This design was run with modified .lib files in place of the original ASAP7 PDK's. Gate delays, capacitances and power were changed (see the excerpt below), so these are not the results of the original ASAP7. The PDK's .lef, .gds and wire RC files are unchanged.

$ cat src/rtl/tetris_ctrl_pkg.sv
// Shared types for the tetris controller: core state/command encoding,
// button index constants, controller FSM states and gravity helpers.
package enum_type;

    // Core states double as commands on ctrl; NONE means "no command".
    typedef enum logic [3:0] {
        NONE, INIT, GEN, WAIT, LEFT, RIGHT, ROTATE, ROTATE_REV,
        DOWN, DROP, HOLD, CLEAR, END
    } state_type;

    localparam int BTN_LEFT       = 0;
    localparam int BTN_RIGHT      = 1;
    localparam int BTN_ROTATE     = 2;
    localparam int BTN_ROTATE_REV = 3;
    localparam int BTN_DOWN       = 4;
    localparam int BTN_DROP       = 5;
    localparam int BTN_HOLD       = 6;
    localparam int NUM_BTN        = 7;

    typedef enum logic [1:0] {C_IDLE, C_ISSUE, C_BUSY} ctrl_fsm_t;

    // BCD digit clamped to the legal level range 0..9.
    function automatic logic [3:0] clamp_level(input logic [3:0] digit);
        return (digit > 4'd9) ? 4'd9 : digit;
    endfunction

    // max(base - lvl*step, floor_val) without wrapping below zero.
    function automatic logic [31:0] grav_period(input logic [3:0]  lvl,
                                                input logic [31:0] base,
                                                input logic [31:0] step,
                                                input logic [31:0] floor_val);
        logic [35:0] cut;
        cut = 36'(lvl) * 36'(step);
        if (cut >= {4'd0, base}) return floor_val;
        if ((base - cut[31:0]) < floor_val) return floor_val;
        return base - cut[31:0];
    endfunction

endpackage

$ cat src/rtl/tetris_ctrl_if.sv
// Controller <-> core link. The controller (master) drives ctrl and level and
// watches state/score. ctrl is a one-cycle command: any non-NONE value is a
// request the core accepts only while in WAIT (or INIT/END for game start);
// there is no ready signal, acceptance is seen as the core leaving that state.
interface tetris_ctrl_if;
    import enum_type::*;

    state_type   state;
    logic [15:0] score;
    state_type   ctrl;
    logic [3:0]  level;
    ctrl_fsm_t   fsm_state;

    modport master (input state, input score, output ctrl, output level, output fsm_state);
    modport slave  (output state, output score, input ctrl, input level, input fsm_state);
endinterface

$ cat src/rtl/tetris_ctrl_btn_edge.sv
// Per-button front end: 2-flop synchroniser, rising-edge pulse and, when
// TETRIS_AUTOREPEAT_EN is defined, a hold-to-repeat pulse (rpt).
module tetris_btn_edge #(
    parameter int unsigned DAS_DELAY  = 20_000_000,
    parameter int unsigned DAS_PERIOD = 5_000_000
) (
    input  logic clk,
    input  logic reset,
    input  logic raw,
    output logic rise,
    output logic rpt
);
    logic sync0, sync1, prev;

    // Synchronise the raw button and keep the previous synced value for edge detect.
    always_ff @(posedge clk) begin
        if (reset) begin
            sync0 <= 1'b0;
            sync1 <= 1'b0;
            prev  <= 1'b0;
        end else begin
            sync0 <= raw;
            sync1 <= sync0;
            prev  <= sync1;
        end
    end

    assign rise = sync1 & ~prev;

`ifdef TETRIS_AUTOREPEAT_EN
    logic [31:0] hold_cnt;

    // Count held cycles since the edge; after the first repeat, reload so the next fires DAS_PERIOD later.
    always_ff @(posedge clk) begin
        if (reset || !sync1) begin
            hold_cnt <= '0;
        end else if (hold_cnt == DAS_DELAY) begin
            hold_cnt <= DAS_DELAY - DAS_PERIOD + 32'd1;
        end else begin
            hold_cnt <= hold_cnt + 32'd1;
        end
    end

    assign rpt = sync1 && (hold_cnt == DAS_DELAY);
`else
    assign rpt = 1'b0;
`endif

    // A repeat interval longer than the initial delay is a configuration error.
    if (DAS_PERIOD == 0 || DAS_PERIOD > DAS_DELAY) begin : g_bad_das
        $error("tetris_btn_edge: DAS_PERIOD must be 1..DAS_DELAY");
    end

endmodule

$ cat src/rtl/tetris_ctrl.sv
// Command initiator for the tetris core: button pending flags, gravity timer,
// priority pick and the ctrl issue FSM. Optional hold-to-repeat for
// LEFT/RIGHT/DOWN is enabled by defining TETRIS_AUTOREPEAT_EN.
module tetris_ctrl
    import enum_type::*;
#(
    parameter int unsigned GRAVITY_CYCLES = 100_000_000,
    parameter int unsigned GRAVITY_STEP   = 8_000_000,
    parameter int unsigned GRAVITY_MIN    = 10_000_000,
    parameter int unsigned DAS_DELAY      = 20_000_000,
    parameter int unsigned DAS_PERIOD     = 5_000_000
) (
    input  logic               clk,
    input  logic               reset,
    input  logic [NUM_BTN-1:0] btn,
    tetris_ctrl_if.master      core
);
    localparam logic [NUM_BTN-1:0] RPT_MASK =
        NUM_BTN'((1 << BTN_LEFT) | (1 << BTN_RIGHT) | (1 << BTN_DOWN));

    logic [NUM_BTN-1:0] rise, rpt, btn_set, pending, clr;
    logic               grav_pend, grav_tick, clr_grav, in_menu;
    logic [31:0]        grav_cnt, period;
    logic [3:0]         level_q;
    state_type          ctrl_q, ctrl_next;
    ctrl_fsm_t          c_state, c_next;
    logic               unused_score_bits;

    for (genvar i = 0; i < NUM_BTN; i++) begin : g_btn
        tetris_btn_edge #(.DAS_DELAY(DAS_DELAY), .DAS_PERIOD(DAS_PERIOD)) u_edge (
            .clk   (clk),
            .reset (reset),
            .raw   (btn[i]),
            .rise  (rise[i]),
            .rpt   (rpt[i])
        );
    end

    assign btn_set           = rise | (rpt & RPT_MASK);
    assign in_menu           = (core.state == INIT) || (core.state == END);
    assign period            = grav_period(level_q, GRAVITY_CYCLES, GRAVITY_STEP, GRAVITY_MIN);
    // >= rather than == so a level-up that shortens the period below the count fires at once.
    assign grav_tick         = !in_menu && (core.state != GEN) && (grav_cnt >= period - 32'd1);
    assign unused_score_bits = ^{core.score[15:8], core.score[3:0]};

    // Level follows the score's tens digit, clamped to 9.
    always_ff @(posedge clk) begin
        if (reset) level_q <= '0;
        else       level_q <= clamp_level(core.score[7:4]);
    end

    // Gravity counter: frozen in INIT/END, cleared while the core generates a piece.
    always_ff @(posedge clk) begin
        if (reset || core.state == GEN) grav_cnt <= '0;
        else if (!in_menu)              grav_cnt <= grav_tick ? '0 : grav_cnt + 32'd1;
    end

    // Pending flags: new edges win over a same-cycle clear; INIT flushes everything.
    always_ff @(posedge clk) begin
        if (reset || core.state == INIT) begin
            pending   <= '0;
            grav_pend <= 1'b0;
        end else begin
            pending   <= (pending & ~clr) | btn_set;
            grav_pend <= (grav_pend & ~clr_grav) | grav_tick;
        end
    end

    // Issue FSM state and registered command.
    always_ff @(posedge clk) begin
        if (reset) begin
            c_state <= C_IDLE;
            ctrl_q  <= NONE;
        end else begin
            c_state <= c_next;
            ctrl_q  <= ctrl_next;
        end
    end

    // Next state, command choice (fixed priority) and which pending flag it consumes.
    always_comb begin
        c_next    = c_state;
        ctrl_next = NONE;
        clr       = '0;
        clr_grav  = 1'b0;
        case (c_state)
            C_IDLE: begin
                if (core.state == WAIT && (|pending || grav_pend)) begin
                    c_next = C_ISSUE;
                    if (pending[BTN_HOLD]) begin
                        ctrl_next = HOLD;       clr[BTN_HOLD] = 1'b1;
                    end else if (pending[BTN_ROTATE]) begin
                        ctrl_next = ROTATE;     clr[BTN_ROTATE] = 1'b1;
                    end else if (pending[BTN_ROTATE_REV]) begin
                        ctrl_next = ROTATE_REV; clr[BTN_ROTATE_REV] = 1'b1;
                    end else if (pending[BTN_LEFT]) begin
                        ctrl_next = LEFT;       clr[BTN_LEFT] = 1'b1;
                    end else if (pending[BTN_RIGHT]) begin
                        ctrl_next = RIGHT;      clr[BTN_RIGHT] = 1'b1;
                    end else if (pending[BTN_DROP]) begin
                        ctrl_next = DROP;       clr[BTN_DROP] = 1'b1;
                    end else begin
                        ctrl_next = DOWN;       clr[BTN_DOWN] = 1'b1; clr_grav = 1'b1;
                    end
                end else if (in_menu && |btn_set) begin
                    c_next    = C_ISSUE;
                    ctrl_next = DOWN;
                end
            end
            C_ISSUE: c_next = C_BUSY;
            C_BUSY: begin
                if (core.state == WAIT || in_menu) c_next = C_IDLE;
            end
            default: c_next = C_IDLE;
        endcase
    end

    assign core.ctrl      = ctrl_q;
    assign core.level     = level_q;
    assign core.fsm_state = c_state;

endmodule

$ cat src/flat_wrapper.sv
// flat-port wrapper written by rule: the top's interface ports become plain ports
module tetris_ctrl_flat import enum_type::*;
#(
    parameter int unsigned GRAVITY_CYCLES = 100_000_000,
    parameter int unsigned GRAVITY_STEP   = 8_000_000,
    parameter int unsigned GRAVITY_MIN    = 10_000_000,
    parameter int unsigned DAS_DELAY      = 20_000_000,
    parameter int unsigned DAS_PERIOD     = 5_000_000
)
  (clk, reset, btn, core_state, core_score, core_ctrl, core_level, core_fsm_state);
  tetris_ctrl_if core_i ();
  input  logic clk;
  input  logic reset;
  input  logic [NUM_BTN-1:0] btn;
  input wire logic [$bits(core_i.state)-1:0] core_state;
  input wire logic [$bits(core_i.score)-1:0] core_score;
  output wire logic [$bits(core_i.ctrl)-1:0] core_ctrl;
  output wire logic [$bits(core_i.level)-1:0] core_level;
  output wire logic [$bits(core_i.fsm_state)-1:0] core_fsm_state;
  assign core_i.state = core_state;
  assign core_i.score = core_score;
  assign core_ctrl = core_i.ctrl;
  assign core_level = core_i.level;
  assign core_fsm_state = core_i.fsm_state;
  tetris_ctrl #(.GRAVITY_CYCLES(GRAVITY_CYCLES), .GRAVITY_STEP(GRAVITY_STEP), .GRAVITY_MIN(GRAVITY_MIN), .DAS_DELAY(DAS_DELAY), .DAS_PERIOD(DAS_PERIOD)) u_core (.clk(clk), .reset(reset), .btn(btn), .core(core_i));
endmodule
$ cat config.mk
export PLATFORM = asap7
export DESIGN_NAME = tetris_ctrl_flat
export DESIGN_NICKNAME = d
export VERILOG_FILES = /design/src/rtl/tetris_ctrl_pkg.sv /design/src/rtl/tetris_ctrl_if.sv /design/src/rtl/tetris_ctrl_btn_edge.sv /design/src/rtl/tetris_ctrl.sv /design/src/flat_wrapper.sv
export SDC_FILE = /design/constraint.sdc
export NUM_CORES = 1
export LEC_CHECK = 0
export ABC_AREA = 1
export BC_NLDM_LIB_FILES = /design/modified/asap7sc7p5t_AO_RVT_FF_nldm_211120.lib /design/modified/asap7sc7p5t_INVBUF_RVT_FF_nldm_220122.lib /design/modified/asap7sc7p5t_OA_RVT_FF_nldm_211120.lib /design/modified/asap7sc7p5t_SIMPLE_RVT_FF_nldm_211120.lib /design/modified/asap7sc7p5t_SEQ_RVT_FF_nldm_220123.lib
export BUFFER_PORTS_ARGS = -buffer_cell BUFx4_ASAP7_75t_R
export CORE_ASPECT_RATIO = 1.2
export CORE_MARGIN = 0.5
export CORE_UTILIZATION = 25
export CORNER = BC
export CTS_CLUSTER_DIAMETER = 5
export DETAILED_ROUTE_END_ITERATION = 10
export HOLD_SLACK_MARGIN = 10.0
export SYNTH_ARGS = -nofsm -noshare
export SYNTH_HDL_FRONTEND = slang
export SYNTH_SLANG_ARGS = --single-unit
$ cat constraint.sdc
# times in ps, capacitances in fF
create_clock -name clk -period 215 [get_ports clk]
set_input_delay 32.25 -clock clk [delete_from_list [all_inputs] [get_ports clk]]
set_output_delay 32.25 -clock clk [all_outputs]
set_load 0.5 [all_outputs]
$ cat asap7_excerpts/config.mk
# From asap7/config.mk (excerpt)
# A value set with ?= is a default, which the design's own settings replace.
export DONT_USE_CELLS          = *x1p*_ASAP7* *xp*_ASAP7*
export DONT_USE_CELLS          += SDF* ICG*
export MIN_ROUTING_LAYER       ?= M2
export MIN_CLK_ROUTING_LAYER   ?= M4
export MAX_ROUTING_LAYER       ?= M7
$ cat asap7_excerpts/tech.lef
# From asap7/lef/asap7_tech_1x_201209.lef (excerpt)
LAYER M1
  TYPE ROUTING ;
  DIRECTION VERTICAL ;
  PITCH 0.036 ;
  WIDTH 0.018 ;
END M1
LAYER M2
  TYPE ROUTING ;
  DIRECTION HORIZONTAL ;
  WIDTH 0.018 ;
  PITCH 0.045 0.036 ;
END M2
LAYER M3
  TYPE ROUTING ;
  DIRECTION VERTICAL ;
  PITCH 0.036 ;
  WIDTH 0.018 ;
END M3
LAYER M4
  TYPE ROUTING ;
  DIRECTION HORIZONTAL ;
  PITCH 0.048 ;
  WIDTH 0.024 ;
END M4
LAYER M5
  TYPE ROUTING ;
  DIRECTION VERTICAL ;
  PITCH 0.048 ;
  WIDTH 0.024 ;
END M5
LAYER M6
  TYPE ROUTING ;
  DIRECTION HORIZONTAL ;
  PITCH 0.064 ;
  WIDTH 0.032 ;
END M6
LAYER M7
  TYPE ROUTING ;
  DIRECTION VERTICAL ;
  PITCH 0.064 ;
  WIDTH 0.032 ;
  TYPE ROUTING ;
  DIRECTION VERTICAL ;
END M7
# From asap7/lef/asap7sc7p5t_28_R_1x_220121a.lef (excerpt)
SITE asap7sc7p5t
  CLASS CORE ;
  SIZE 0.054 BY 0.270 ;
END asap7sc7p5t
$ cat asap7_excerpts/setRC.tcl
# From asap7/setRC.tcl (excerpt)
# kohm/um and fF/um, for estimates until the routed wires are extracted.
set_layer_rc -layer M2 -resistance 4.62311E-02 -capacitance 1.84542E-01
set_layer_rc -layer M3 -resistance 3.63251E-02 -capacitance 1.53955E-01
set_layer_rc -layer M4 -resistance 2.03083E-02 -capacitance 1.89434E-01
set_layer_rc -layer M5 -resistance 1.93005E-02 -capacitance 1.71593E-01
set_layer_rc -layer M6 -resistance 1.18619E-02 -capacitance 1.76146E-01
set_layer_rc -layer M7 -resistance 1.25311E-02 -capacitance 1.47030E-01
set_wire_rc -signal -resistance 3.23151E-02 -capacitance 1.73323E-01
set_wire_rc -clock -resistance 5.13971E-02 -capacitance 1.44549E-01
$ cat asap7_excerpts/modified/cells.lib
/* modified .lib: these are not the original PDK's values */
/* An excerpt, not the whole library; the values are the modified ones that the flow read. Cells:
   for some kinds of gate, the type with the most total area after synthesis of the first run. Some
   cells of the worst setup path after synthesis of the first run are included. Some of that path's
   arcs have their delay table, with only the index points near the path's slews and loads. Further
   tables are examples, with their first few index points only. All files have the units and
   conditions of the first. Other cells, attributes and tables are omitted. */
/* /design/modified/asap7sc7p5t_AO_RVT_FF_nldm_211120.lib (modified) */
library (asap7sc7p5t_AO_RVT_FF_nldm_211120) {
  delay_model : table_lookup;
  capacitive_load_unit (1,ff);
  leakage_power_unit : "1pW";
  time_unit : "1ps";
  voltage_unit : "1V";
  nom_voltage : 0.77;
  lu_table_template (delay_template_7x7_x1) {
    variable_1 : input_net_transition;
    variable_2 : total_output_net_capacitance;
  }
  cell (AOI21x1_ASAP7_75t_R) {
    area : 0.11664;
    leakage_power () {
      value : 54.939;
    }
    pin (Y) {
      direction : output;
      function : "(!A1 * !B) + (!A2 * !B)";
      timing () {
        related_pin : "A1";
        timing_sense : negative_unate;
        timing_type : combinational;
        cell_rise (delay_template_7x7_x1) {
          index_1 ("5, 10");
          index_2 ("0.36, 0.72, 1.44");
          values ( \
            "3.2228, 3.78236, 4.84853", \
            "3.73051, 4.35257, 5.43721" \
          );
        }
      }
    }
    pin (A1) {
      direction : input;
      capacitance : 1.27698;
    }
    pin (A2) {
      direction : input;
      capacitance : 1.12246;
    }
    pin (B) {
      direction : input;
      capacitance : 1.27887;
    }
  }
}
/* /design/modified/asap7sc7p5t_INVBUF_RVT_FF_nldm_220122.lib (modified) */
library (asap7sc7p5t_INVBUF_RVT_FF_nldm_211120) {
  lu_table_template (delay_template_7x7_x1) {
    variable_1 : input_net_transition;
    variable_2 : total_output_net_capacitance;
  }
  power_lut_template (power_template_7x7_x1) {
    variable_1 : input_transition_time;
    variable_2 : total_output_net_capacitance;
  }
  cell (BUFx12f_ASAP7_75t_R) {
    area : 0.26244;
    leakage_power () {
      value : 537.516;
    }
    pin (Y) {
      direction : output;
      function : "A";
      timing () {
        related_pin : "A";
        timing_sense : positive_unate;
        timing_type : combinational;
        cell_fall (delay_template_7x7_x1) {
          index_1 ("5, 10");
          index_2 ("5.76, 11.52");
          values ( \
            "9.92412, 11.3391", \
            "11.2224, 12.6384" \
          );
        }
      }
    }
    pin (A) {
      direction : input;
      capacitance : 2.13343;
    }
  }
  cell (INVx1_ASAP7_75t_R) {
    area : 0.04374;
    leakage_power () {
      value : 26.4191;
    }
    pin (Y) {
      direction : output;
      function : "!A";
      timing () {
        related_pin : "A";
        timing_sense : negative_unate;
        timing_type : combinational;
        cell_rise (delay_template_7x7_x1) {
          index_1 ("5, 10, 20");
          index_2 ("0.72, 1.44");
          values ( \
            "2.72847, 3.76594", \
            "3.50493, 4.64938", \
            "4.60376, 6.12394" \
          );
        }
      }
      internal_power () {
        related_pin : "A";
        rise_power (power_template_7x7_x1) {
          index_1 ("5, 10");
          index_2 ("0.72, 1.44, 2.88");
          values ( \
            "0.185776, 0.191332, 0.195891", \
            "0.17887, 0.182214, 0.185598" \
          );
        }
      }
    }
    pin (A) {
      direction : input;
      capacitance : 0.868319;
    }
  }
}
/* /design/modified/asap7sc7p5t_OA_RVT_FF_nldm_211120.lib (modified) */
library (asap7sc7p5t_OA_RVT_FF_nldm_211120) {
  lu_table_template (delay_template_7x7_x1) {
    variable_1 : input_net_transition;
    variable_2 : total_output_net_capacitance;
  }
  cell (OAI21x1_ASAP7_75t_R) {
    area : 0.11664;
    leakage_power () {
      value : 128.204;
    }
    pin (Y) {
      direction : output;
      function : "(!A1 * !A2) + (!B)";
      timing () {
        related_pin : "A1";
        timing_sense : negative_unate;
        timing_type : combinational;
        cell_rise (delay_template_7x7_x1) {
          index_1 ("5, 10, 20");
          index_2 ("0.72, 1.44, 2.88");
          values ( \
            "5.56559, 6.96423, 9.67031", \
            "6.66455, 8.04124, 10.7556", \
            "8.49859, 10.2014, 13.109" \
          );
        }
      }
    }
    pin (A1) {
      direction : input;
      capacitance : 1.14007;
    }
    pin (A2) {
      direction : input;
      capacitance : 0.992606;
    }
    pin (B) {
      direction : input;
      capacitance : 1.26858;
    }
  }
}
/* /design/modified/asap7sc7p5t_SIMPLE_RVT_FF_nldm_211120.lib (modified) */
library (asap7sc7p5t_SIMPLE_RVT_FF_nldm_250407) {
  lu_table_template (delay_template_7x7) {
    variable_1 : input_net_transition;
    variable_2 : total_output_net_capacitance;
  }
  power_lut_template (power_template_7x7) {
    variable_1 : input_transition_time;
    variable_2 : total_output_net_capacitance;
  }
  cell (AND2x2_ASAP7_75t_R) {
    area : 0.08748;
    cell_leakage_power : 76.7672;
    leakage_power () {
      value : 76.7672;
    }
    pin (Y) {
      direction : output;
      function : "(A * B)";
    }
    pin (A) {
      direction : input;
      capacitance : 0.492008;
    }
    pin (B) {
      direction : input;
      capacitance : 0.502;
    }
  }
  cell (AND2x4_ASAP7_75t_R) {
    area : 0.1458;
    pin (Y) {
      direction : output;
      function : "(A * B)";
      timing () {
        related_pin : "A";
        timing_sense : positive_unate;
        timing_type : combinational;
        cell_rise (delay_template_7x7) {
          index_1 ("5, 10");
          index_2 ("2.88, 5.76, 11.52");
          values ( \
            "8.77864, 10.3277, 13.0015", \
            "9.38296, 10.9323, 13.6074" \
          );
        }
      }
    }
    pin (A) {
      direction : input;
      capacitance : 0.981612;
    }
    pin (B) {
      direction : input;
      capacitance : 0.945951;
    }
  }
  cell (NAND2x1_ASAP7_75t_R) {
    area : 0.08748;
    cell_leakage_power : 62.7996;
    leakage_power () {
      value : 62.7996;
    }
    pin (Y) {
      direction : output;
      function : "(!A) + (!B)";
      timing () {
        related_pin : "A";
        timing_sense : negative_unate;
        timing_type : combinational;
        cell_fall (delay_template_7x7) {
          index_1 ("5, 10");
          index_2 ("1.44, 2.88");
          values ( \
            "5.01845, 7.07273", \
            "5.73439, 7.8162" \
          );
        }
      }
    }
    pin (A) {
      direction : input;
      capacitance : 1.28399;
    }
    pin (B) {
      direction : input;
      capacitance : 1.28585;
    }
  }
  cell (NOR2x1_ASAP7_75t_R) {
    area : 0.08748;
    cell_leakage_power : 35.3221;
    leakage_power () {
      value : 35.3221;
    }
    pin (Y) {
      direction : output;
      function : "(!A * !B)";
      internal_power () {
        related_pin : "B";
        rise_power (power_template_7x7) {
          index_1 ("5, 10");
          index_2 ("0.72, 1.44");
          values ( \
            "0.710988, 0.727419", \
            "0.69272, 0.706346" \
          );
        }
      }
    }
    pin (A) {
      direction : input;
      capacitance : 0.893341;
    }
    pin (B) {
      direction : input;
      capacitance : 0.905436;
    }
  }
  cell (NOR2x2_ASAP7_75t_R) {
    area : 0.1458;
    pin (Y) {
      direction : output;
      function : "(!A * !B)";
      timing () {
        related_pin : "A";
        timing_sense : negative_unate;
        timing_type : combinational;
        cell_rise (delay_template_7x7) {
          index_1 ("5, 10");
          index_2 ("1.44, 2.88");
          values ( \
            "3.61974, 4.64169", \
            "4.25669, 5.3142" \
          );
        }
        cell_fall (delay_template_7x7) {
          index_1 ("5, 10");
          index_2 ("1.44, 2.88, 5.76");
          values ( \
            "3.6743, 4.62802, 6.46314", \
            "4.47673, 5.44019, 7.28596" \
          );
        }
      }
    }
    pin (A) {
      direction : input;
      capacitance : 1.72881;
    }
    pin (B) {
      direction : input;
      capacitance : 1.8258;
    }
  }
  cell (OR4x1_ASAP7_75t_R) {
    area : 0.10206;
    cell_leakage_power : 51.9005;
    leakage_power () {
      value : 51.9005;
    }
    pin (Y) {
      direction : output;
      function : "(A) + (B) + (C) + (D)";
      timing () {
        related_pin : "A";
        timing_sense : positive_unate;
        timing_type : combinational;
        cell_rise (delay_template_7x7) {
          index_1 ("5, 10, 20");
          index_2 ("0.72, 1.44");
          values ( \
            "9.16288, 11.0548", \
            "10.4721, 12.3663", \
            "12.2768, 14.2087" \
          );
        }
      }
    }
    pin (A) {
      direction : input;
      capacitance : 0.56496;
    }
    pin (B) {
      direction : input;
      capacitance : 0.527735;
    }
    pin (C) {
      direction : input;
      capacitance : 0.526607;
    }
    pin (D) {
      direction : input;
      capacitance : 0.542181;
    }
  }
  cell (XOR2x2_ASAP7_75t_R) {
    area : 0.16038;
    cell_leakage_power : 222.385;
    leakage_power () {
      value : 222.385;
    }
    pin (Y) {
      direction : output;
      function : "(A * !B) + (!A * B)";
      timing () {
        related_pin : "A";
        timing_sense : non_unate;
        timing_type : combinational;
        cell_rise (delay_template_7x7) {
          index_1 ("5, 10, 20");
          index_2 ("1.44, 2.88, 5.76");
          values ( \
            "20.8891, 23.227, 27.2067", \
            "22.216, 24.5576, 28.5365", \
            "24.5237, 26.8672, 30.8486" \
          );
        }
      }
    }
    pin (A) {
      direction : input;
      capacitance : 1.17507;
    }
    pin (B) {
      direction : input;
      capacitance : 1.27645;
    }
  }
}
/* /design/modified/asap7sc7p5t_SEQ_RVT_FF_nldm_220123.lib (modified) */
library (asap7sc7p5t_SEQ_RVT_FF_nldm_220123) {
  lu_table_template (delay_template_7x7) {
    variable_1 : input_net_transition;
    variable_2 : total_output_net_capacitance;
  }
  power_lut_template (passive_power_template_7x1) {
    variable_1 : input_transition_time;
  }
  cell (DFFHQNx1_ASAP7_75t_R) {
    area : 0.2916;
    leakage_power () {
      value : 120.558;
    }
    pin (QN) {
      direction : output;
      function : "IQN";
      timing () {
        related_pin : "CLK";
        timing_sense : non_unate;
        timing_type : rising_edge;
        cell_rise (delay_template_7x7) {
          index_1 ("5, 10, 20");
          index_2 ("1.44, 2.88, 5.76");
          values ( \
            "30.4107, 34.877, 42.3526", \
            "31.6678, 36.1392, 43.6316", \
            "33.8045, 38.27, 45.7468" \
          );
        }
      }
    }
    pin (CLK) {
      direction : input;
      capacitance : 0.642072;
      internal_power () {
        when : "(!D * !QN)";
        fall_power (passive_power_template_7x1) {
          index_1 ("5, 10");
          values ( \
            "1.27009, 1.25984" \
          );
        }
      }
    }
    pin (D) {
      direction : input;
      capacitance : 0.76426;
    }
    ff (IQN,IQNN) {
      clocked_on : "CLK";
      next_state : "!D";
    }
  }
}
The following results are with the modified .lib, not the original.
**Use of the excerpt's cells after synthesis of the first run**

Instances and area:

| cell type | number | area (um^2) |
|---|---|---|
| DFFHQNx1 | 71 | 20.704 |
| NOR2x1 | 126 | 11.022 |
| INVx1 | 93 | 4.068 |
| AND2x2 | 41 | 3.587 |
| AOI21x1 | 27 | 3.149 |
| XOR2x2 | 13 | 2.085 |
| BUFx12f | 7 | 1.837 |
| AND2x4 | 10 | 1.458 |
| NOR2x2 | 10 | 1.458 |
| OAI21x1 | 12 | 1.400 |
| NAND2x1 | 14 | 1.225 |
| OR4x1 | 2 | 0.204 |
| other types (21) | 103 | 12.685 |
| total | 529 | 64.881 |

**Slew, load and delay along the worst setup path after synthesis of the first run**

No wires, ideal clock.

- Kind: register to register
- Clock arrival at the launching flip-flop: 0.0 ps

Arc by arc:

| cell type | pins | edge in and out | slew at the input (ps) | fanout | output load (fF) | cell delay (ps) | arrival at the output (ps) |
|---|---|---|---|---|---|---|---|
| DFFHQNx1 | CLK->QN | rise->rise | 0.0 | 1 | 2.13 | 31.3 | 31.3 |
| BUFx12f | A->Y | rise->rise | 17.6 | 8 | 12.43 | 14.0 | 45.3 |
| NOR2x2 | A->Y | rise->fall | 9.0 | 3 | 4.18 | 6.1 | 51.4 |
| BUFx12f | A->Y | fall->fall | 8.0 | 10 | 11.34 | 12.1 | 63.5 |
| NOR2x2 | B->Y | fall->rise | 7.5 | 2 | 2.79 | 4.6 | 68.1 |
| NOR2x2 | A->Y | rise->fall | 6.4 | 2 | 3.54 | 5.3 | 73.4 |
| NOR3x2 | A->Y | fall->rise | 7.5 | 2 | 1.97 | 4.3 | 77.7 |
| NOR3x1 | B->Y | rise->fall | 7.1 | 1 | 1.24 | 5.5 | 83.2 |
| NAND2x1 | A->Y | fall->rise | 7.9 | 2 | 2.17 | 8.9 | 92.1 |
| NOR3x1 | B->Y | rise->fall | 12.7 | 1 | 0.87 | 5.8 | 97.9 |
| INVx1 | A->Y | fall->rise | 6.8 | 1 | 1.28 | 3.8 | 101.7 |
| NAND2x1 | A->Y | rise->fall | 5.2 | 1 | 1.73 | 5.5 | 107.2 |
| NOR2x2 | A->Y | fall->rise | 7.6 | 2 | 2.82 | 4.9 | 112.1 |
| NOR2x2 | B->Y | rise->fall | 6.4 | 4 | 4.81 | 5.5 | 117.7 |
| NOR2x2 | B->Y | fall->rise | 8.6 | 2 | 2.61 | 4.6 | 122.3 |
| BUFx12f | A->Y | rise->rise | 6.2 | 10 | 6.57 | 10.0 | 132.4 |
| BUFx12f | A->Y | rise->rise | 6.1 | 10 | 9.82 | 10.9 | 143.2 |
| AND2x4 | A->Y | rise->rise | 7.6 | 1 | 0.76 | 8.0 | 151.2 |

- Data arrival time: 151.2 ps
- Required time: 203.0 ps
- Setup slack: 51.8 ps

The following results are with the modified .lib, not the original.
==> results of run 1 <==
-- critical path, cell delays in order, from the launching register on --
cell	delay, ps
DFFHQNx1	53
BUFx3	23
NAND2x2	8
NOR2x1	4
NOR2x1	5
AND2x2	10
NOR3x2	6
NAND2x2	8
INVx1	4
AOI21x1	5
NAND2x1	6
NOR2x2	5
NOR2x2	6
NOR2x2	18
AND2x2	13
-- synthesized netlist by cell type, types with 11 or more instances --
cell / instances / area [um2]
NAND2x1: 14 / 1.225
DFFHQNx1: 71 / 20.70
OAI21x1: 12 / 1.400
INVx1: 93 / 4.068
AND2x2: 41 / 3.587
NOR2x1: 126 / 11.02
AND3x1: 18 / 1.575
OA21x2: 11 / 1.123
XOR2x2: 13 / 2.085
NOR3x1: 32 / 5.132
AOI21x1: 27 / 3.149
-- registers in the layout, indices dropped and copies added, names as in the netlist --
name,cells
u_core.pending,7
u_core.core.level,4
u_core.g_btn.u_edge.prev,7
u_core.grav_pend,1
u_core.g_btn.u_edge.sync1,7
u_core.core.ctrl,4
u_core.g_btn.u_edge.sync0,7
u_core.grav_cnt,32
u_core.core.fsm_state,2
-- kinds of logic (layout without fill, tap and decap cells) --
| group | after synthesis | in the layout | share of synthesized area |
|---|---|---|---|
| DFF | 71 | 71 | 0.3191 |
| buffers and inverters | 112 | 158 | 0.1063 |
| AOI/OAI and AO/OA | 66 | 66 | 0.1146 |
| xor gates and xnor gates | 14 | 14 | 0.03461 |
| and+or+nand+nor | 266 | 266 | 0.4254 |
-- cell type report --
cell class | instances | area [um2]
fillers | 1156 | 184.5
multi-input cells | 346 | 37.28
flip-flops and latches | 71 | 20.70
inverters | 97 | 4.403
repair buffers | 45 | 4.126
well taps | 130 | 3.791
clock buffers | 11 | 1.560
clock inverters | 5 | 0.4520
-- stage by stage --
stage,util,std cells
after CTS,0.2816,705
final,0.2816,705
after detailed placement,0.2701,676
after global placement,0.2701,676
after floorplan,-,529
after global routing,0.2816,705
-- metal layers --
| layer | up-vias | wire (um) | track usage |
|---|---|---|---|
| M3 | 58 | 482 | 0.08715 |
| M6 | 0 | 0 | 0 |
| M2 | 2008 | 417 | 0.09540 |
| M1 | 1703 | - | - |
| M4 | 19 | 27 | 0.01162 |
| M5 | 0 | 14 | 0.009351 |
| M7 | - | 0 | 0 |
-- layout by cell type, fill, tap and decap left out, types with 2 or more instances in the layout --
cell type / Yosys / layout
OAI21x1: 12 / 12
AND4x1: 4 / 4
OR4x1: 2 / 2
NAND2x1: 14 / 14
NAND2x2: 3 / 3
XOR2x2: 13 / 13
BUFx3: 0 / 6
BUFx2: 7 / 13
NOR3x2: 2 / 2
AO21x1: 10 / 10
AND2x2: 41 / 41
NOR2x1: 126 / 126
BUFx4: 0 / 35
NOR3x1: 32 / 32
NOR2x2: 10 / 10
INVx3: 1 / 3
AND3x1: 18 / 18
INVx5: 0 / 3
DFFHQNx1: 71 / 71
BUFx16f: 0 / 2
AND2x4: 10 / 10
AOI21x1: 27 / 27
AND5x1: 2 / 2
INVx1: 93 / 93
OA21x2: 11 / 11
AOI211x1: 3 / 3
-- final timing paths --
path | startpoint | endpoint | slack, ps
worst min register to register | u_core.g_btn[5].u_edge.sync0 | u_core.g_btn[5].u_edge.sync1 | 23
worst min-delay path | btn[0] | u_core.g_btn[0].u_edge.sync0 | 13
worst max register to register | u_core.core.level[1] | u_core.grav_cnt[19] | 26
worst max-delay path | u_core.core.level[1] | u_core.grav_cnt[19] | 26
-- power by group --
group          internal (mW)  total [mW]  leakage (nW)  switching (mW)
combinational         0.0853       0.179          27.2          0.0939
sequential             0.887       0.897          9.29          0.0103
clock                  0.235       0.465          1.65           0.231
total                   1.21        1.54          38.2           0.335
-- what timing repair did --
item                                    4_1_cts  5_1_grt
hold buffers                                 13        0
setup buffers                                 0        0
endpoints found under the setup margin        0        0
gates resized for setup                       0        0
endpoints found under the hold margin        25        0
==> summary.txt, run 1 <==
Nets: 599
IO Port Bufs: 26
skew final: 2.730 ps
Tot Pwr: 1.542 mW
CTS tree: built
final instance area: 72.32 um2
RSZ-0062 raised after global routing: no
leakage power: 38.17 nW
Seq/Total Area, Yosys: 0.3191
maxcap violations: 0
Iter 0 DRT Violations: 83
Reg2Reg Depth: 14
Worst Setup Start Kind: flip-flop
post-DP HPWL: 761 um
Worst EP arrival: 221 ps
worst-path fanout max: 29
IO Count: 39
Cells after Synth: 529
peak supply drop: 0.005053 V
max-slew violations: 0
CTS sink cnt: 71
clock latency on the worst-skew pair: 38 ps
Tcrit/Tclk final: 0.8786
CP endpoint kind: flip-flop
Distinct cells, synth: 33
PD cells: 21,320 nW/um2
syn avg cell area: 0.1226 um2
dpl cell area: 69.36 um2
pre-CTS setup slack: 23.30 ps
hold slack: 12.95 ps
vias in the first global route: 3,679
Antenna diodes: 0
Avg WL per Cell: 1.336 um
GRT Total Usage: 0.04215
synth warn: 1
Final GP Congestion: 0.5416
Final min period: 188.9 ps
Worst-path clk slew: 18 ps
Initial Util: 0.2526
DR vias/cell: 5.373
Remaining DRCs: 0
critical path class: reg2reg
pin count of the biggest net entering global routing: 30
H-tree Lvls: 3
relative slew slack: 0.8186
Worst EP required: 247 ps
Seq cells post-synth: 71
Max Buffers Root-to-Sink: 2
Final Setup Violations: 0
Mapped Area: 64.88 um2
Min-Delay Path Class: in2reg
Hold Path Cell Cnt: 3
first-pass GRT wire length: 1620 um
Die X: 15.71 um
grt ovf: 0
Synth async-reset ratio: 0
Max Clock Freq: 5.294 GHz
Final Hold Violating Endpoints: 0
syn_nets: 558
clock root cell: BUFx4
Synth Flop Type: DFFHQNx1
status: completed
Post-DRT Antenna Nets: 0
layout cell share with drive strength beyond 1: 0.2748
via count: 3,788
Slew @ Worst Pin: 58.05 ps
first-pass iteration count of the detailed router: 2
final worst slack: 26.10 ps
Core Area: 256.8 um2
final WL: 942 um
area grow syn2layout: 11.46%
CTS Buf Count: 9
die area: 292.9 um2
die height: 18.65 um
# rows: 65
Setup TNS Final: 0 ps
Note: power is estimated with default switching activity, not from simulation.
==> run 2, diff against run 1 <==
--- a/config.mk
+++ b/config.mk
@@ -5,7 +5,6 @@
 export SDC_FILE = /design/constraint.sdc
 export NUM_CORES = 1
 export LEC_CHECK = 0
-export ABC_AREA = 1
 export BC_NLDM_LIB_FILES = /design/modified/asap7sc7p5t_AO_RVT_FF_nldm_211120.lib /design/modified/asap7sc7p5t_INVBUF_RVT_FF_nldm_220122.lib /design/modified/asap7sc7p5t_OA_RVT_FF_nldm_211120.lib /design/modified/asap7sc7p5t_SIMPLE_RVT_FF_nldm_211120.lib /design/modified/asap7sc7p5t_SEQ_RVT_FF_nldm_220123.lib
 export BUFFER_PORTS_ARGS = -buffer_cell BUFx4_ASAP7_75t_R
 export CORE_ASPECT_RATIO = 1.2
The following results are with the modified .lib, not the original.
==> run 2 against run 1 <==
- core utilization rose by 1.1 points
- count of clock-buffer cells in the layout fell by 1
- via count rose by 12%
- worst setup slack got worse by 23 ps
- critical path type unchanged
- critical endpoint is now u_core.grav_cnt[31]
- combinational power barely moved
- register-to-register slack got worse by 23 ps
==> summary.txt, run 2 <==
Multi-input gate area: 33.64 um2
Seq. cell area: 20.70 um2
maxcap violations: 0
Core Area: 234.1 um2
IO Port Bufs: 26
Die X: 15.05 um
H-tree Lvls: 3
Distinct cells, synth: 42
Seq/Total Area, Yosys: 0.3497
Worst Setup Start Kind: flip-flop
Min-Delay Path Class: in2reg
most frequent cells in the layout: DFFHQNx1, BUFx4, BUFx3, INVx1, AND3x1
largest register by flop count: u_core.grav_cnt
Internal: 1.149 mW
number of flip-flops under the largest register name: 32
clock latency on the worst-skew pair: 38 ps
commonest non-fill, non-tap cell in the layout: DFFHQNx1
clock root cell: BUFx4
worst-path fanout max: 4
Final min period: 211.7 ps
status: completed
DR vias/cell: 6.601
Worst EP required: 246 ps
leakage power: 43.36 nW
max-slew violations: 0
area leader, netlist: DFFHQNx1
Tot Pwr: 1.449 mW
Final Setup Violations: 0
Tcrit/Tclk final: 0.9846
hold slack: 12.97 ps
Mapped Area: 59.21 um2
Worst-path clk slew: 18 ps
peak supply drop: 0.005377 V
dominant cell by count in the synthesized netlist: DFFHQNx1
area fraction of the dominant cell type after synthesis: 0.3497
RSZ-0062 raised after global routing: yes
CP endpoint kind: flip-flop
Antenna diodes: 0
CTS sink cnt: 71
Slew @ Worst Pin: 76.88 ps
IO Count: 39
layout cell share with drive strength beyond 1: 0.3880
critical path class: reg2reg
skew final: 2.978 ps
Max Buffers Root-to-Sink: 2
top cells by area, synth: DFFHQNx1, BUFx2, AND3x1, OA21x2, NOR2x1
Setup TNS Final: 0 ps
Remaining DRCs: 0
Final GP Congestion: 0.5426
CTS tree: built
GRT Total Usage: 0.05223
# rows: 62
vias in the first global route: 3,998
sw frac: 0.2065
PD cells: 21,180 nW/um2
Initial Util: 0.2529
Synth Flop Type: DFFHQNx1
Max Clock Freq: 4.724 GHz
Synth async-reset ratio: 0
logic gate share of total power: 0.125
Commonest cells post-synth: DFFHQNx1, BUFx2, INVx1
Fill cells: 1,061
Flop pwr share: 0.619
Cells after Synth: 467
grt ovf: 0
Nets: 543
first-pass iteration count of the detailed router: 4
Worst EP arrival: 243 ps
Final Hold Violating Endpoints: 0
Avg WL per Cell: 1.712 um
Net Switching: 0.2992 mW
Seq cells post-synth: 71
pin count of the biggest net entering global routing: 33
post-DP HPWL: 818.5 um
Iter 0 DRT Violations: 94
Post-DRT Antenna Nets: 0
first-pass GRT wire length: 1847 um
final WL: 1099 um
CTS Buf Count: 9
syn avg cell area: 0.1268 um2
syn_nets: 496
clock power share: 0.255
synth warn: 1
relative slew slack: 0.7598
die area: 268.7 um2
die height: 17.86 um
area grow syn2layout: 15.51%
cts repair resizes: 0
via count: 4,238
==> run 2: layout make-up <==
type,instances,share of cell area
flip-flops and latches,71,0.3027
well taps,124,0.05287
clock inverters,5,0.006182
repair buffers,80,0.1102
multi-input cells,319,0.4918
inverters,33,0.02110
clock buffers,10,0.01514
==> run 2: power by group through the flow <==
stage / logic (mW) / registers [mW] / clock network (mW)
global route: 0.189 / 0.897 / 0.392
detailed placement: 0.176 / 0.928 / 0
finish: 0.182 / 0.897 / 0.370
CTS: 0.182 / 0.898 / 0.376
floorplan: 0.140 / 0.928 / 0
global placement: 0.175 / 0.928 / 0
==> run 2: timing repair <==
item | 4_1_cts | 5_1_grt
hold endpoints to repair | 25 | 0
endpoints found under the setup margin | 0 | 4
setup buffers | 0 | 1
hold buffers | 13 | 0
==> run 2: metal layers <==
layer / wire [um] / up-vias / track usage
M7: 0 / - / 0
M6: 0 / 0 / 0
M5: 22 / 0 / 0.01658
M4: 62 / 22 / 0.009536
M3: 571 / 173 / 0.1071
M2: 443 / 2311 / 0.1204
M1: - / 1732 / -
==> run 2: through the flow <==
stage | area (um2) | utilization | worst slack [ps] | std cells
after global routing | 68.39 | 0.2921 | -3.630 | 642
after detailed placement | 65.90 | 0.2815 | 0.7805 | 613
after floorplan | 59.21 | - | -11.83 | 467
final | 68.39 | 0.2921 | 3.311 | 642
after global placement | 65.90 | 0.2815 | 1.708 | 613
after CTS | 68.31 | 0.2918 | 1.623 | 641
==> run 2: path summary, 6_finish.rpt <==
check | from | end | slack, ps | depth (start not counted)
max | u_core.grav_cnt[13] | u_core.grav_cnt[31] | 3 | 8
min | btn[0] | u_core.g_btn[0].u_edge.sync0 | 13 | 3
max reg2reg | u_core.grav_cnt[13] | u_core.grav_cnt[31] | 3 | 8
min reg2reg | u_core.g_btn[2].u_edge.sync0 | u_core.g_btn[2].u_edge.sync1 | 23 | 1
==> run 2: cells by family after synthesis <==
logic type      after synthesis  synth area share
simple gates                183            0.2854
xor+xnor                     19           0.05171
compound gates              114            0.2243
fa+ha+maj                     3          0.006649
buf+inv                      77           0.08225
flops                        71            0.3497
==> run 2: worst max-delay path, stage by stage, from the launching register on <==
cell and delay [ps]:
DFFHQNx1 32, OR3x1 21, OR4x1 23, OR4x1 26, OR4x2 31, OR3x2 26, OR5x1 27, NAND2x1 6
AND3x2 13
==> run 3, diff against run 2 <==
--- a/config.mk
+++ b/config.mk
@@ -9,11 +9,14 @@
 export BUFFER_PORTS_ARGS = -buffer_cell BUFx4_ASAP7_75t_R
 export CORE_ASPECT_RATIO = 1.2
 export CORE_MARGIN = 0.5
-export CORE_UTILIZATION = 25
+export CORE_UTILIZATION = 55
 export CORNER = BC
+export CTS_BUF_LIST = BUFx8_ASAP7_75t_R
 export CTS_CLUSTER_DIAMETER = 5
+export CTS_CLUSTER_SIZE = 20
 export DETAILED_ROUTE_END_ITERATION = 10
 export HOLD_SLACK_MARGIN = 10.0
+export PLACE_DENSITY = 0.76
 export SYNTH_ARGS = -nofsm -noshare
 export SYNTH_HDL_FRONTEND = slang
 export SYNTH_SLANG_ARGS = --single-unit
The following results are with the modified .lib, not the original.
==> run 3 against run 2 <==
- critical path depth unchanged
- first-iteration DRC count decreased by 21%
- core utilization up 35 points
- largest cell class unchanged
- highest routed layer unchanged
==> summary.txt, run 3 (synthesis gave the netlist of run 2 again) <==
post-DP HPWL: 760.7 um
largest register by flop count: u_core.grav_cnt
Largest delay share family, worst path: simple AND/OR/NAND/NOR gates
Max Clock Freq: 4.750 GHz
via count: 4,313
final worst slack: 4.455 ps
maxcap violations: 0
placed cells: 569
CTS Buf Count: 9
leakage power: 43.74 nW
Initial Util: 0.5692
IO Count: 39
Final Setup Violations: 0
Finished Layout Cells: 591
Crit-path slowest cell: OR4x2
max-slew violations: 0
status: completed
H-tree Lvls: 3
peak supply drop: 0.006970 V
final WL: 1049 um
Worst-path clk slew: 12 ps
critical-path cell list: OR3x1 > OR4x1 > OR4x1 > OR4x2 > OR3x2 > OR5x1 > NAND2x1 > AND3x2
Slew @ Worst Pin: 76.96 ps
first-pass iteration count of the detailed router: 4
Die X: 10.47 um
relative slew slack: 0.7595
Antenna diodes: 0
WP buf/inv: 0
critical path class: reg2reg
number of flip-flops under the largest register name: 32
Slowest Stage Delay on Critical Path: 31 ps
Worst EP required: 240 ps
Iter 0 DRT Violations: 74
# rows: 41
first-pass GRT wire length: 1735 um
vias in the first global route: 4,013
IO Port Bufs: 26
PD cells: 23,170 nW/um2
Remaining DRCs: 0
Post-DRT Antenna Nets: 0
Core Area: 104.0 um2
most frequent cells in the layout: DFFHQNx1, INVx1, BUFx3, AND3x1, NOR2x1
Tcrit/Tclk final: 0.9793
most used cell, CP: OR4x1
Worst EP arrival: 236 ps
grt ovf: 0
Min-Delay Path Class: in2reg
worst-path fanout max: 3
Final Hold Violating Endpoints: 0
Worst Setup Start Kind: flip-flop
GRT Total Usage: 0.1029
CTS tree: built
layout cell share with drive strength beyond 1: 0.3772
Nets: 534
CP endpoint kind: flip-flop
Final min period: 210.5 ps
CTS sink cnt: 71
DR vias/cell: 7.298
commonest non-fill, non-tap cell in the layout: DFFHQNx1
RSZ-0062 raised after global routing: yes
skew final: 2.506 ps
pin count of the biggest net entering global routing: 33
hold slack: 10.66 ps
Max Buffers Root-to-Sink: 2
die height: 12.37 um
pre-CTS setup slack: 3.105 ps
Final GP Congestion: 0.6005
die area: 129.5 um2
clock latency on the worst-skew pair: 33 ps
area grow syn2layout: 13.52%
clock root cell: BUFx8
Avg WL per Cell: 1.775 um
-- run 3: cell types whose count changed in the layout (fill, tap and decap cells not counted) --
cell and change:
BUFx4 -9, INVx5 +2, INVx3 -1, BUFx2 -7, BUFx6f +1, BUFx3 -3
BUFx5 -1, BUFx8 +9
-- run 3: repair_timing --
item	in CTS	in global routing
setup buffers	0	1
hold endpoints to repair	5	1
hold buffers	5	1
setup endpoints to repair	0	1
gates resized for setup	0	0
-- run 3: worst paths after layout --
kind	from	end	slack, ps	depth (start not counted)
worst max-delay path	u_core.grav_cnt[15]	u_core.grav_cnt[31]	4	8
worst min-delay path	btn[1]	u_core.g_btn[1].u_edge.sync0	11	2
worst max register to register	u_core.grav_cnt[15]	u_core.grav_cnt[31]	4	8
worst min register to register	u_core.g_btn[0].u_edge.sync0	u_core.g_btn[0].u_edge.sync1	23	1
-- run 3: through the flow --
stage	instance area, um2	utilization	power [mW]	TNS [ps]
CTS	67.05	0.6447	1.562	0
floorplan	59.21	-	1.068	-36.08
finish	67.21	0.6462	1.558	0
global placement	64.56	0.6207	1.099	0
global route	67.21	0.6462	1.583	-0.4166
detailed placement	64.56	0.6207	1.101	0
-- run 3: cell type report --
cell class                      count  area (um2)
Inverter                           33       1.443
Fill cell                         546       36.80
Timing Repair Buffer               71       6.911
Clock buffer                        9       1.575
Sequential cell                    71       20.70
Tap cell                           82       2.391
Clock inverter                      6      0.5540
Multi-Input combinational cell    319       33.64
-- run 3: metal layers --
| layer | GRT usage | wire length (um) | part of all wire |
|---|---|---|---|
| M7 | 0 | 0 | 0 |
| M6 | 0 | 0 | 0 |
| M5 | 0.03081 | 25 | 0.024 |
| M4 | 0.02488 | 73 | 0.070 |
| M3 | 0.2311 | 584 | 0.56 |
| M2 | 0.2115 | 365 | 0.35 |
-- run 3: worst register-to-register path, stage by stage, from the launching register on --
cell and delay [ps]:
DFFHQNx1 31, OR3x1 22, OR4x1 24, OR4x1 26
OR4x2 31, OR3x2 25, OR5x1 26, NAND2x1 6
AND3x2 12
-- run 3: power by group --
group	switching (mW)	total, mW	internal (mW)
combinational	0.0706	0.176	0.105
clock	0.234	0.479	0.245
sequential	0.00879	0.902	0.893
